## src/rtl/aes_pkg.sv

```systemverilog
// rtl/aes_pkg.sv - shared AES-128 types, constants and controller state encoding
package aes_pkg;

    localparam int AES_NUM_ROUNDS = 10;
    localparam int AES_BLOCK_W    = 128;

    typedef logic [AES_BLOCK_W-1:0] aes_block_t;

    typedef enum logic [2:0] {
        ST_IDLE      = 3'd0,
        ST_INIT      = 3'd1,
        ST_LOAD      = 3'd2,
        ST_RUN       = 3'd3,
        ST_WAIT_DONE = 3'd4,
        ST_OUT       = 3'd5
    } aes_state_e;

endpackage

```

## src/rtl/aes_rnd_timer.sv

```systemverilog
// rtl/aes_rnd_timer.sv - round prescaler and round index counter for the AES datapath
module aes_rnd_timer
    import aes_pkg::*;
#(
    parameter int ROUND_CYCLES = 4,
    parameter int NUM_ROUNDS   = AES_NUM_ROUNDS
) (
    input  logic       clk,
    input  logic       rst_n,
    input  logic       start,
    input  logic       run,
    output logic [3:0] rnd,
    output logic       rounds_done
);

    logic [3:0] pre_cnt_q;
    logic [3:0] rnd_q;
    logic       tick;

    assign tick = (pre_cnt_q == 4'(ROUND_CYCLES - 1));

    always_ff @(posedge clk or negedge rst_n) begin
        if (!rst_n) begin
            pre_cnt_q <= 4'd0;
            rnd_q     <= 4'd0;
        end else if (start) begin
            pre_cnt_q <= 4'd0;
            rnd_q     <= 4'd1;
        end else if (run) begin
            if (tick) begin
                pre_cnt_q <= 4'd0;
                // Final round index is held once reached.
                if (rnd_q != 4'(NUM_ROUNDS)) begin
                    rnd_q <= rnd_q + 4'd1;
                end
            end else begin
                pre_cnt_q <= pre_cnt_q + 4'd1;
            end
        end
    end

    assign rnd         = rnd_q;
    assign rounds_done = run && tick && (rnd_q == 4'(NUM_ROUNDS));

endmodule

```

## src/rtl/aes_seq_ctrl.sv

```systemverilog
// rtl/aes_seq_ctrl.sv - AES-128 datapath sequencer with in/out handshakes and watchdog
module aes_seq_ctrl
    import aes_pkg::*;
#(
    parameter int INIT_CYCLES  = 3,
    parameter int ROUND_CYCLES = 4,
    parameter int NUM_ROUNDS   = AES_NUM_ROUNDS,
    parameter int TIMEOUT      = 255
) (
    input  logic         clk,
    input  logic         rst_n,
    input  logic         in_valid,
    output logic         in_ready,
    input  logic [127:0] in_plain,
    input  logic [127:0] in_key,
    output logic         out_valid,
    input  logic         out_ready,
    output logic [127:0] out_cipher,
    output logic         err,
    output logic         dp_init,
    output logic         dp_ctrl1,
    output logic         dp_ctrl2,
    output logic         dp_ctrl3,
    output logic [3:0]   dp_rnd,
    output logic [127:0] dp_plain_text,
    output logic [127:0] dp_key,
    input  logic         dp_done,
    input  logic [127:0] dp_cipher_text
);

    aes_state_e state_q, state_d;
    logic [3:0] init_cnt_q;
    logic [7:0] wd_cnt_q;
    aes_block_t plain_q, key_q, cipher_q;
    logic       err_q;
    logic [3:0] timer_rnd;
    logic       rounds_done;
    logic       busy, accept, done_hit, init_last, wd_expired;

    assign busy       = (state_q == ST_RUN) || (state_q == ST_WAIT_DONE);
    assign accept     = (state_q == ST_IDLE) && in_valid;
    assign done_hit   = busy && dp_done;
    assign init_last  = (init_cnt_q == 4'(INIT_CYCLES - 1));
    assign wd_expired = (wd_cnt_q == 8'(TIMEOUT - 1));

    aes_rnd_timer #(
        .ROUND_CYCLES (ROUND_CYCLES),
        .NUM_ROUNDS   (NUM_ROUNDS)
    ) u_rnd_timer (
        .clk         (clk),
        .rst_n       (rst_n),
        .start       (state_q == ST_LOAD),
        .run         (state_q == ST_RUN),
        .rnd         (timer_rnd),
        .rounds_done (rounds_done)
    );

    always_ff @(posedge clk or negedge rst_n) begin
        if (!rst_n) begin
            state_q <= ST_IDLE;
        end else begin
            state_q <= state_d;
        end
    end

    // dp_done takes priority over the watchdog when both land on one edge.
    always_comb begin
        state_d = state_q;
        case (state_q)
            ST_IDLE:      if (in_valid) state_d = ST_INIT;
            ST_INIT:      if (init_last) state_d = ST_LOAD;
            ST_LOAD:      state_d = ST_RUN;
            ST_RUN: begin
                if (dp_done)          state_d = ST_OUT;
                else if (wd_expired)  state_d = ST_IDLE;
                else if (rounds_done) state_d = ST_WAIT_DONE;
            end
            ST_WAIT_DONE: begin
                if (dp_done)         state_d = ST_OUT;
                else if (wd_expired) state_d = ST_IDLE;
            end
            ST_OUT:       if (out_ready) state_d = ST_IDLE;
            default:      state_d = ST_IDLE;
        endcase
    end

    always_comb begin
        in_ready  = 1'b0;
        out_valid = 1'b0;
        dp_init   = 1'b0;
        dp_ctrl1  = 1'b0;
        dp_ctrl2  = 1'b0;
        dp_ctrl3  = 1'b0;
        dp_rnd    = 4'd0;
        case (state_q)
            ST_IDLE: in_ready = 1'b1;
            ST_INIT: dp_init  = 1'b1;
            ST_LOAD: begin
                dp_ctrl1 = 1'b1;
                dp_ctrl2 = 1'b1;
                dp_ctrl3 = 1'b1;
                dp_rnd   = 4'd1;
            end
            ST_RUN, ST_WAIT_DONE: dp_rnd = timer_rnd;
            ST_OUT:  out_valid = 1'b1;
            default: ;
        endcase
    end

    always_ff @(posedge clk or negedge rst_n) begin
        if (!rst_n) begin
            init_cnt_q <= 4'd0;
            wd_cnt_q   <= 8'd0;
            plain_q    <= '0;
            key_q      <= '0;
            cipher_q   <= '0;
            err_q      <= 1'b0;
        end else begin
            if (accept) begin
                init_cnt_q <= 4'd0;
            end else if (state_q == ST_INIT) begin
                init_cnt_q <= init_cnt_q + 4'd1;
            end

            if (state_q == ST_LOAD) begin
                wd_cnt_q <= 8'd0;
            end else if (busy) begin
                wd_cnt_q <= wd_cnt_q + 8'd1;
            end

            if (accept) begin
                plain_q <= in_plain;
                key_q   <= in_key;
                err_q   <= 1'b0;
            end else if (busy && !dp_done && wd_expired) begin
                err_q   <= 1'b1;
            end

            if (done_hit) begin
                cipher_q <= dp_cipher_text;
            end
        end
    end

    assign dp_plain_text = plain_q;
    assign dp_key        = key_q;
    assign out_cipher    = cipher_q;
    assign err           = err_q;

endmodule

```

## config.mk

```make
export PLATFORM = ihp-sg13g2
export DESIGN_NAME = aes_seq_ctrl
export DESIGN_NICKNAME = d
export VERILOG_FILES = /design/src/rtl/aes_pkg.sv /design/src/rtl/aes_rnd_timer.sv /design/src/rtl/aes_seq_ctrl.sv
export SDC_FILE = /design/constraint.sdc
export NUM_CORES = 1
export LEC_CHECK = 0
export BUFFER_PORTS_ARGS = -buffer_cell sg13g2_buf_2
export CORE_MARGIN = 22
export CORE_UTILIZATION = 48
export DETAILED_ROUTE_END_ITERATION = 12
export HOLD_SLACK_MARGIN = 0.05
export PLACE_DENSITY = 0.82
export SLEW_MARGIN = 20
export SYNTH_ARGS = -nofsm -noshare
export SYNTH_HDL_FRONTEND = slang
export SYNTH_SLANG_ARGS = --single-unit
```

## constraint.sdc

```tcl
create_clock -name clk -period 1.5 [get_ports clk]
set_input_delay 0.3 -clock clk [delete_from_list [all_inputs] [get_ports clk]]
set_output_delay 0.3 -clock clk [all_outputs]
set_load 0.02 [all_outputs]
```

; ---- Word level (Yosys, flattened, before mapping)
; Index checks and enable logic that the tools add are counted.
; Widths: inputs -> output; s select.
[word_totals]
output_inout_bits = 395
inputBits = 389
ram_bits = 0
mem_bits_ro = 0
elab_cells = 73
latch_bits = 0
regBits = 408
mem_count = 0
[op_classes]
n_eq_ne = 15
n_mux = 27
n_bitwise = 0
n_div = 0
n_lt_le_gt_ge = 0
reduce_logical = 18
multipliers = 0
n_addsub = 4
shifts = 0
[op_table]
columns = operator, count
row1 = $mux 4, 9
row2 = $mux 3, 8
row3 = $pmux 3 s6, 1
row4 = $mux 8, 2
row5 = $add 4x1->4 const B, 3
row6 = $reduce_bool 2->1, 6
row7 = $add 8x1->8 const B, 1
row8 = $eq 4x2->1 const B, 2
row9 = $eq 8x8->1 const B, 1
row10 = $ne 4x4->1 const B, 2
row11 = $pmux 4 s2, 1
row12 = $eq 3x2->1 const B, 2
row13 = $eq 3x3->1 const B, 2
row14 = $logic_and 1x1->1, 6
row15 = $mux 1, 6
row16 = $ne 2x2->1 const B, 3
row17 = $reduce_and 5->1, 1
row18 = $eq 4x4->1 const B, 1
row19 = $eq 3x1->1 const B, 1
row20 = $logic_not 3->1, 1
row21 = $ne 3x3->1 const B, 1
row22 = $reduce_and 3->1, 1
row23 = $reduce_or 2->1, 1
row24 = $logic_not 1->1, 1
row25 = $logic_or 1x1->1, 1

; ---- Logic depth before layout (Yosys ltp)
; Gate-level depths: netlist of run 1.
[logic_depth]
ltp_word = 7
ltp_mapped = 9
depth_no_buf = 5

; ---- Cells and area by module
; From an unflattened synthesis of run 1, not the netlist that was laid out.
[hier_totals]
cells_unflattened = 965
hier_area_um2 = 29436.8
[modules_own_cells]
columns = module, seq_area_each_um2, area_each_um2, cells_per_inst, n_inst
row1 = aes_seq_ctrl, 19595.5, 28674.7, 920, 1
row2 = aes_rnd_timer, 391.9, 762.0, 45, 1

; ---- Worst setup path before layout of run 1
; No wires, ideal clock.
[synth_path]
path_kind = reg2out
from = register state_q[2]
to = output dp_ctrl2
arrival_time_ns = 0.908
path_buffers = 4
path_stages_with_launch = 6
slack_ns = 0.292
required_ns = 1.200
cell_sequence = dfrbpq_1 > buf_8 > buf_2 > nor3_1 > buf_1 > buf_1
[synth_via]
elab_chain_cells = 2
[synth_lines]
columns = element, line_no
row1 = start: declaration, aes_seq_ctrl.sv:31  ; aes_state_e state_q, state_d;
row2 = start signal: assignment, aes_seq_ctrl.sv:62  ; state_q <= state_d;
row3 = $eq 3x2->1, --
row4 = $mux 1, --
row5 = end: declaration, aes_seq_ctrl.sv:22  ; output logic dp_ctrl2,
; Every way passes these cells.

; ---- Final worst setup path of run 1
[layout_path]
from = register state_q[2]
to = output dp_rnd[2]
[layout_via]
elab_chain_cells = 3
word_cells_on_any_way = 5
classes_between = eq/ne: 3 / mux: 1 / reduce/logical: 1
[layout_lines]
columns = element, line_no
row1 = $eq 3x3->1 or $eq 3x2->1 (tied branches), aes_seq_ctrl.sv:95  ; case (state_q)
row2 = $reduce_or 2->1, aes_seq_ctrl.sv:95
row3 = $pmux 4 s2 *, aes_seq_ctrl.sv:95
row4 = end: declaration, aes_seq_ctrl.sv:24  ; output logic [3:0] dp_rnd,
; Mark *: on every way between the ends. The rest lies on a longest branch, timed or not.

==> out/results.ini, run 1 <==
[die]
die_area_um2=84700
start_util_pct=48.3
io_pins=784
die-height_um=291
tapCellCount=0
coreArea_um2=60600
row_count=65
die_x_um=291

[hold_path]
whs_path_depth=2
min_path_type=input port to flop

[placement]
dp_hpwl_um=69200
post-place-ws_ns=0.0540
gp_congestion=0.650
io_buffers=783

[synthesis]
yosysMostFrequentCell=dfrbpq_1
syn_area_per_cell_um2=30.1
synth.area.top_cells=dfrbpq_1 (68%), mux2_1 (24%), buf_16 (1.7%)
ys_ff_latch=408
synth-xor-area-share_pct=0.644
synth_comb_area_leader=multiplexers
synth_compound_area_share_pct=0.693
yosys.area.top_type=dfrbpq_1
yosysSeqAreaShare_pct=68.2
yosysWarnings=1
syn_inst=973
synth_fp_nets=1362
synthTopCellsByCount=dfrbpq_1 (408), mux2_1 (390), buf_4 (33), nor2_1 (21)
synthMuxAreaShare_pct=24.2
synthSimpleGateAreaFrac_pct=2.20
synth_ff_type=dfrbpq_1
syn-cell-area_um2=29300
yosys.cell_types.count=30
synth_top_area_share_pct=68.2

[timing]
worst_slew_pin_slew_ns=0.270
period_share_pct=98.9
fin_ws_ns=0.0169
hold_viol=0
fin_crit_ns=1.48
fin_tns_setup_ns=0
setup_violations=0
slew_headroom_pct=89.2
drv_slew=0
rsz0062_at_grt=yes
final.setup_skew_ns=0.00860
fanout_violations=0
max_freq_ghz=0.674

[final_layout]
final_core_util_pct=65.5
nets=2338
syn_to_final_growth_pct=35.6
n_fill_cell=2593
diodes=0
drive_gt1_share_pct=46.7

[global_routing]
grt_pass1_wl_um=111000
first_global_vias=12500
grt_max_degree=9
antenna_found_initial=0
grt_remaining_overflow=0
grtUsageTotal_pct=12.1

[cts]
htree_levels=3
cts_hold_buf=0
cts.sinks=408
clkLatencyLatePin_ns=0.33
clk_pin_slew_ns=0.03
cts_tree=built
root_buffer=buf_8
numCtsBuffers=60
clockBufferDepth=3

[drt]
wl_metal2_um=42800
dr_wl_metal3_um=37100
drtPass1Iterations=5
drtIter0Drc=656
antenna_left=0
vias=11500
via_per_inst=5.89
drc=0
drt_wl_total_um=81900
wl_metal4_um=2020
wl_per_cell_um=42.0

[critical_path]
worst_ep_required_time_ns=1.20
critPathKind=flop to output pin
r2r.worst_path.cells=14
critPathLaunchType=flop
endpoint_kind=output pin
critPathArrivalTime_ns=1.18
crit_fanout=8

[pwr]
p_per_area_nw_per_um2=1200
p_leak_nw=1690
ir_drop_uv=15800

[run]
max_cap_violations=0

[run_status]
outcome=finished, final reports clean

[worst paths after layout]
check                       startpoint        endpoint  slack [ns]
hold / removal             in_key[119]     dp_key[119]        0.16
max in group asynchronous        rst_n  out_cipher[52]        0.64
min in group asynchronous        rst_n  out_cipher[66]        0.30
setup / recovery            state_q[2]       dp_rnd[2]        0.02
hold reg to reg                    err             err        0.30
setup reg to reg            state_q[2]             err        0.07
[registers in the layout, summed over array words and instances (netlist names)]
| name | count |
|---|---|
| out_cipher | 128 |
| wd_cnt_q | 8 |
| err | 1 |
| u_rnd_timer.pre_cnt_q | 4 |
| init_cnt_q | 4 |
| dp_plain_text | 128 |
| u_rnd_timer.rnd | 4 |
| state_q | 3 |
| dp_key | 128 |
[layout make-up]
| cell class | count | area [µm²] | area share [%] |
|---|---|---|---|
| repair buffers | 975 | 8790 | 22.1 |
| multi-input cells | 495 | 8140 | 20.5 |
| inverters | 9 | 50.8 | 0.128 |
| clock buffers | 65 | 2750 | 6.93 |
| flip-flops and latches | 408 | 20000 | 50.3 |
[cell families (layout without fill, tap and decap cells)]
kind of cell	after synthesis	count (layout)
flops	408	408
mux	390	390
simple gates	71	71
buf+inv	70	1049
compound gates	21	21
xor+xnor	13	13
[power breakdown]
part	total, mW	internal (mW)	switching [mW]
logic	14.6	7.14	7.49
registers	24.3	22.1	2.13
clock network	8.88	5.82	3.06
total	47.8	35.1	12.7
[timing repair]
| action | in CTS | in global routing |
|---|---|---|
| endpoints found under the setup margin | 7 | 17 |
| hold endpoints to repair | 0 | 0 |
| pin swaps | 1 | 2 |
| resized for setup | 7 | 14 |
| setup buffers | 1 | 14 |
[stage by stage]
stage	area [µm²]	total power [mW]	cells	hold slack, ns
floorplan	29300	32.3	973	0.270
global placement	36800	38.4	1869	0.278
detailed placement	36800	38.8	1872	0.297
CTS	39600	47.7	1938	0.112
global route	39700	49.3	1952	0.0997
finish	39700	47.8	1952	0.160
[cells in the final DEF (no fill, tap or decap), types with 2 or more instances in the layout]
cell        n
nor2_2      2
nand2b_1    4
and2_1      3
a21o_1      2
dfrbpq_1  406
nor2_1     19
buf_2     811
buf_4      13
nor3_1      4
nand3b_1    3
nor4_1      2
mux2_1    389
a22oi_1     3
buf_16     56
and4_1      3
nor3_2      2
nand2_1     8
nor2b_2     2
xor2_1     11
nand4_1     6
buf_1     142
buf_8      18
xnor2_1     2
inv_1       8
dfrbpq_2    2
a21oi_1     4
nand3_1     8
o21ai_1    11
[critical path, cell delays in order, from the launching register on]
cell and delay [ns]:
dfrbpq_2 0.23, nand2b_1 0.10, o21ai_1 0.18, buf_4 0.15
and2_2 0.11, buf_8 0.08
[routing by layer]
| layer | share of wire, % | track usage [%] | vias to the layer above |
|---|---|---|---|
| Metal4 | 2.5 | 0.397 | 2 |
| Metal3 | 45 | 19.9 | 216 |
| Metal1 | - | - | 5733 |
| Metal5 | 0.011 | 0 | - |
| Metal2 | 52 | 29.0 | 5543 |
Power figures use the tool's default switching activity.
==> run 2: changes to the inputs <==
- SETUP_SLACK_MARGIN: unset -> 0.1
- SKIP_CTS_REPAIR_TIMING: unset -> 1
==> run 2 against run 1 <==
Net effect:
- total power barely moved
- worst setup slack got worse by 0.0095 ns
- via count rose by 0.60%
- sequential power barely moved
- largest cell class unchanged
- non-clock buffer count rose by 3
- critical path type unchanged
- utilization rose by 0.060 points
==> out/results.ini, run 2 (synthesis gave the netlist of run 1 again) <==
[final_layout]
nets=2341
final_cell_area_um2=39800
drive_gt1_share_pct=46.6
final_common_cell=buf_2
syn_to_final_growth_pct=35.7
layout_common_cells=buf_2 (810), dfrbpq_1 (406), mux2_1 (389)
n_fill_cell=2587
diodes=0

[critical_path]
path_cells=buf_4, nor2b_2, a21oi_1, o21ai_1, buf_2
critPathArrivalTime_ns=1.19
critPathKind=flop to output pin
slowest_stage=dfrbpq_2
cp_num_buf_inv=2
critPathLaunchType=flop
cp_slowest_stage_delay_ns=0.22
r2r-start=state_q[2]
r2r.worst_path.cells=14
rrSetupSlack_ns=0.07
reg2reg_to=err
crit_fanout=8
cp_top_family=buffers and inverters
crit_start=state_q[2]
worst_ep_required_time_ns=1.20
endpoint_kind=output pin

[timing]
max_freq_ghz=0.670
drv_slew=0
worst_slew_pin_slew_ns=0.273
slew_headroom_pct=89.1
rsz0062_at_grt=yes
hold_viol=0
final.setup_skew_ns=0.0130
fanout_violations=0
period_share_pct=99.5
setup_violations=0
fin_crit_ns=1.49

[run_status]
outcome=finished, final reports clean

[placement]
placed_area_um2=36800
dp_hpwl_um=69200
gp_congestion=0.650
io_buffers=783

[pwr]
p_leak_nw=1690
p_per_area_nw_per_um2=1200
p_comb_share_pct=30.7
swShare_pct=26.6
p_total_mw=47.8
power.share.sequential_pct=50.7
p_switching_mw=12.7
ir_drop_uv=15800
p_clk_share_pct=18.6
internal_power_mw=35.1

[cts]
cts_tree=built
clockBufferDepth=3
clkLatencyLatePin_ns=0.34
clk_pin_slew_ns=0.03
cts.sinks=408
numCtsBuffers=60
root_buffer=buf_8
htree_levels=3

[drt]
drt_wl_total_um=82200
drc=0
vias=11600
wl_metal2_um=42900
wl_metal4_um=2110
drtPass1Iterations=4
antenna_left=0
wl_per_cell_um=42.0
drtIter0Drc=671
via_per_inst=5.91
dr_wl_metal3_um=37200

[global_routing]
grt_max_degree=9
grt_remaining_overflow=0
grt_pass1_wl_um=111000
first_global_vias=12500
grtUsageTotal_pct=12.1
antenna_found_initial=0

[die]
start_util_pct=48.3
row_count=65
coreArea_um2=60600
die-height_um=291
io_pins=784
tapCellCount=0
die_x_um=291
die_area_um2=84700

[hold_path]
min_path_type=input port to flop
min-delay-start=in_plain[127]
whs_endpoint=dp_plain_text[127]
whs_path_depth=2

[run]
max_cap_violations=0

==> run 2: changes by cell type in the layout (fill, tap and decap cells not counted), sizes merged <==
| cell | previous run | this run |
|---|---|---|
| buf | 1040 | 1043 |
==> run 2: worst register-to-register path, stage by stage, from the launching register on <==
cell and delay [ns]:
dfrbpq_2 0.21, buf_4 0.11, nand2b_1 0.10, mux2_2 0.18, buf_1 0.08, buf_1 0.06
buf_1 0.06, buf_1 0.07, buf_1 0.07, buf_1 0.07, buf_1 0.07, buf_1 0.06
nor2_1 0.05, a21oi_1 0.07, nor2_1 0.06
==> run 2: cell type report <==
class / count / area, µm² / area share (%)
Clock buffer: 65 / 2750 / 6.92
Multi-Input combinational cell: 495 / 8140 / 20.5
Sequential cell: 408 / 20000 / 50.3
Inverter: 9 / 52.6 / 0.132
Timing Repair Buffer: 978 / 8830 / 22.2
==> run 2: worst max path at each step <==
stage	end	slack, ns	cells after the start
after floorplan	dp_ctrl2	0.29	5
after global placement	out_cipher[111]	0.20	7
after detailed placement	dp_plain_text[7]	0.05	7
after CTS	dp_rnd[2]	-0.17	5
after global routing	dp_rnd[2]	-0.09	5
final	dp_rnd[0]	0.007	5
==> run 2: through the flow <==
stage / hold slack (ns) / TNS [ns] / setup slack [ns] / utilization (%) / std cells
after CTS: 0.112 / -0.613 / -0.175 / 65.2 / 1937
final: 0.159 / 0 / 0.00737 / 65.6 / 1955
after global routing: 0.0986 / -0.208 / -0.0854 / 65.6 / 1955
after detailed placement: 0.297 / 0 / 0.0540 / 60.7 / 1872
after global placement: 0.278 / 0 / 0.201 / 60.6 / 1869
after floorplan: 0.270 / 0 / 0.292 / - / 973
==> run 2: power groups by stage <==
stage	Clock [mW]	Combinational (mW)	Sequential (mW)
CTS	8.92	14.5	24.3
global route	9.28	15.4	24.6
detailed placement	0	14.5	24.3
global placement	0	14.2	24.2
floorplan	0	5.74	26.6
finish	8.89	14.7	24.3
==> run 2: layer usage <==
layer	vias to the layer above	track usage [%]	part of all wire, %
Metal4	6	0.397	2.6
Metal1	5738	-	-
Metal2	5600	29.0	52
Metal3	219	19.9	45
Metal5	-	0	0.023
==> run 3: changes to the inputs <==
- GPL_TIMING_DRIVEN: unset -> 1
- PLACE_DENSITY: 0.82 -> 0.87
==> run 3 against run 2 <==
Net effect:
- clock skew is 0.0051 ns lower
- combinational power hardly changed
- maximum frequency is 2.3% higher
- cell area increased by 0.36%
- cell count down 0.41%
- non-clock buffer count is 8 lower
- worst hold slack is essentially flat
- largest power group unchanged
- largest cell class unchanged
- global-route usage grew 0.52 points
==> out/results.ini, run 3 (synthesis gave the netlist of run 1 again) <==
[die]
die_x_um=291
die-height_um=291
row_count=65
tapCellCount=0
coreArea_um2=60600
start_util_pct=48.3
io_pins=784
die_area_um2=84700

[timing]
rsz0062_at_grt=yes
setup_violations=0
fanout_violations=0
hold_viol=0
max_freq_ghz=0.685
fin_tns_setup_ns=0
period_share_pct=97.3
fin_crit_ns=1.46
drv_slew=0
final.setup_skew_ns=0.00788
slew_headroom_pct=89.9
worst_slew_pin_slew_ns=0.253
fin_ws_ns=0.0406
holdWs_ns=0.158

[critical_path]
cp_num_buf_inv=2
cp_top_family=simple AND/OR/NAND/NOR gates
path_cells=nand3b_1, o21ai_1, buf_4, and2_1, buf_8
critPathLaunchType=flop
r2r.worst_path.cells=8
slowest_stage=dfrbpq_1
crit_fanout=4
cp_slowest_stage_delay_ns=0.22
critPathKind=flop to output pin
worst_ep_required_time_ns=1.20
critPathArrivalTime_ns=1.16
path_depth=5
endpoint_kind=output pin

[cts]
numCtsBuffers=60
clk_pin_slew_ns=0.03
htree_levels=3
clkLatencyLatePin_ns=0.33
root_buffer=buf_8
clockBufferDepth=3
cts.sinks=408
cts_tree=built

[final_layout]
layout_common_cells=buf_2 (825), dfrbpq_1 (406), mux2_1 (389)
drive_gt1_share_pct=48.1
nets=2333
n_fill_cell=2480
syn_to_final_growth_pct=36.2
final_cell_area_um2=39900
final_common_cell=buf_2
diodes=0
instances_no_fill=1947
final_core_util_pct=65.8

[drt]
drc=0
antenna_left=0
drtIter0Drc=710
wl_per_cell_um=43.7
drt_wl_total_um=85200
drtPass1Iterations=4
vias=12000
via_per_inst=6.14

[run]
max_cap_violations=0

[pwr]
p_total_mw=48.2
ir_drop_uv=9650
p_leak_nw=1710
p_per_area_nw_per_um2=1210

[placement]
placed_area_um2=36900
io_buffers=783
post-place-ws_ns=0.00627
gp_congestion=0.656
dp_hpwl_um=69900
placed_cells=1864

[global_routing]
grtUsageTotal_pct=12.6
grt_max_degree=9
grt_remaining_overflow=0
antenna_found_initial=0
first_global_vias=12800
grt_pass1_wl_um=117000

[hold_path]
min_path_type=input port to flop
whs_path_depth=2

[run_status]
outcome=finished, final reports clean

[run 3: cell types whose count changed in the layout (fill, tap and decap cells not counted), moves of 2 or more]
cell / before / now
buf_1: 144 / 111
inv_2: 2 / 0
buf_2: 810 / 825
buf_4: 14 / 17
buf_8: 19 / 25
[run 3: final timing paths]
path                                      to  slack [ns]         start
min                        dp_plain_text[10]        0.16  in_plain[10]
max in group asynchronous        dp_key[101]        0.63         rst_n
min reg2reg                      wd_cnt_q[4]        0.30   wd_cnt_q[4]
max reg2reg                 dp_plain_text[2]        0.14    state_q[1]
min in group asynchronous  dp_plain_text[96]        0.41         rst_n
max                                dp_rnd[2]        0.04    state_q[0]
[run 3: worst register-to-register path: stages, from the launching register on]
cell,delay [ns]
dfrbpq_2,0.21
buf_1,0.09
nor3_1,0.13
nand2_1,0.10
buf_4,0.14
buf_8,0.11
buf_2,0.09
buf_1,0.17
mux2_1,0.19
[run 3: final cells by class]
cell class	instances	area (µm²)	area share [%]
Timing Repair Buffer	970	8960	22.5
Sequential cell	408	20000	50.1
Multi-Input combinational cell	495	8150	20.4
Inverter	9	54.4	0.136
Clock buffer	65	2750	6.90
[run 3: where the power goes]
group / total (mW) / switching, mW / internal [mW]
Combinational: 14.9 / 7.67 / 7.26
Sequential: 24.4 / 2.27 / 22.1
Clock: 8.90 / 3.07 / 5.82
[run 3: routing by layer]
layer	GRT usage [%]	wire, µm	up-vias	part of all wire (%)
Metal1	-	-	5725	-
Metal2	32.1	46400	5948	55
Metal4	0.489	2460	6	2.9
Metal3	19.1	36100	284	42
Metal5	0.110	204	-	0.24
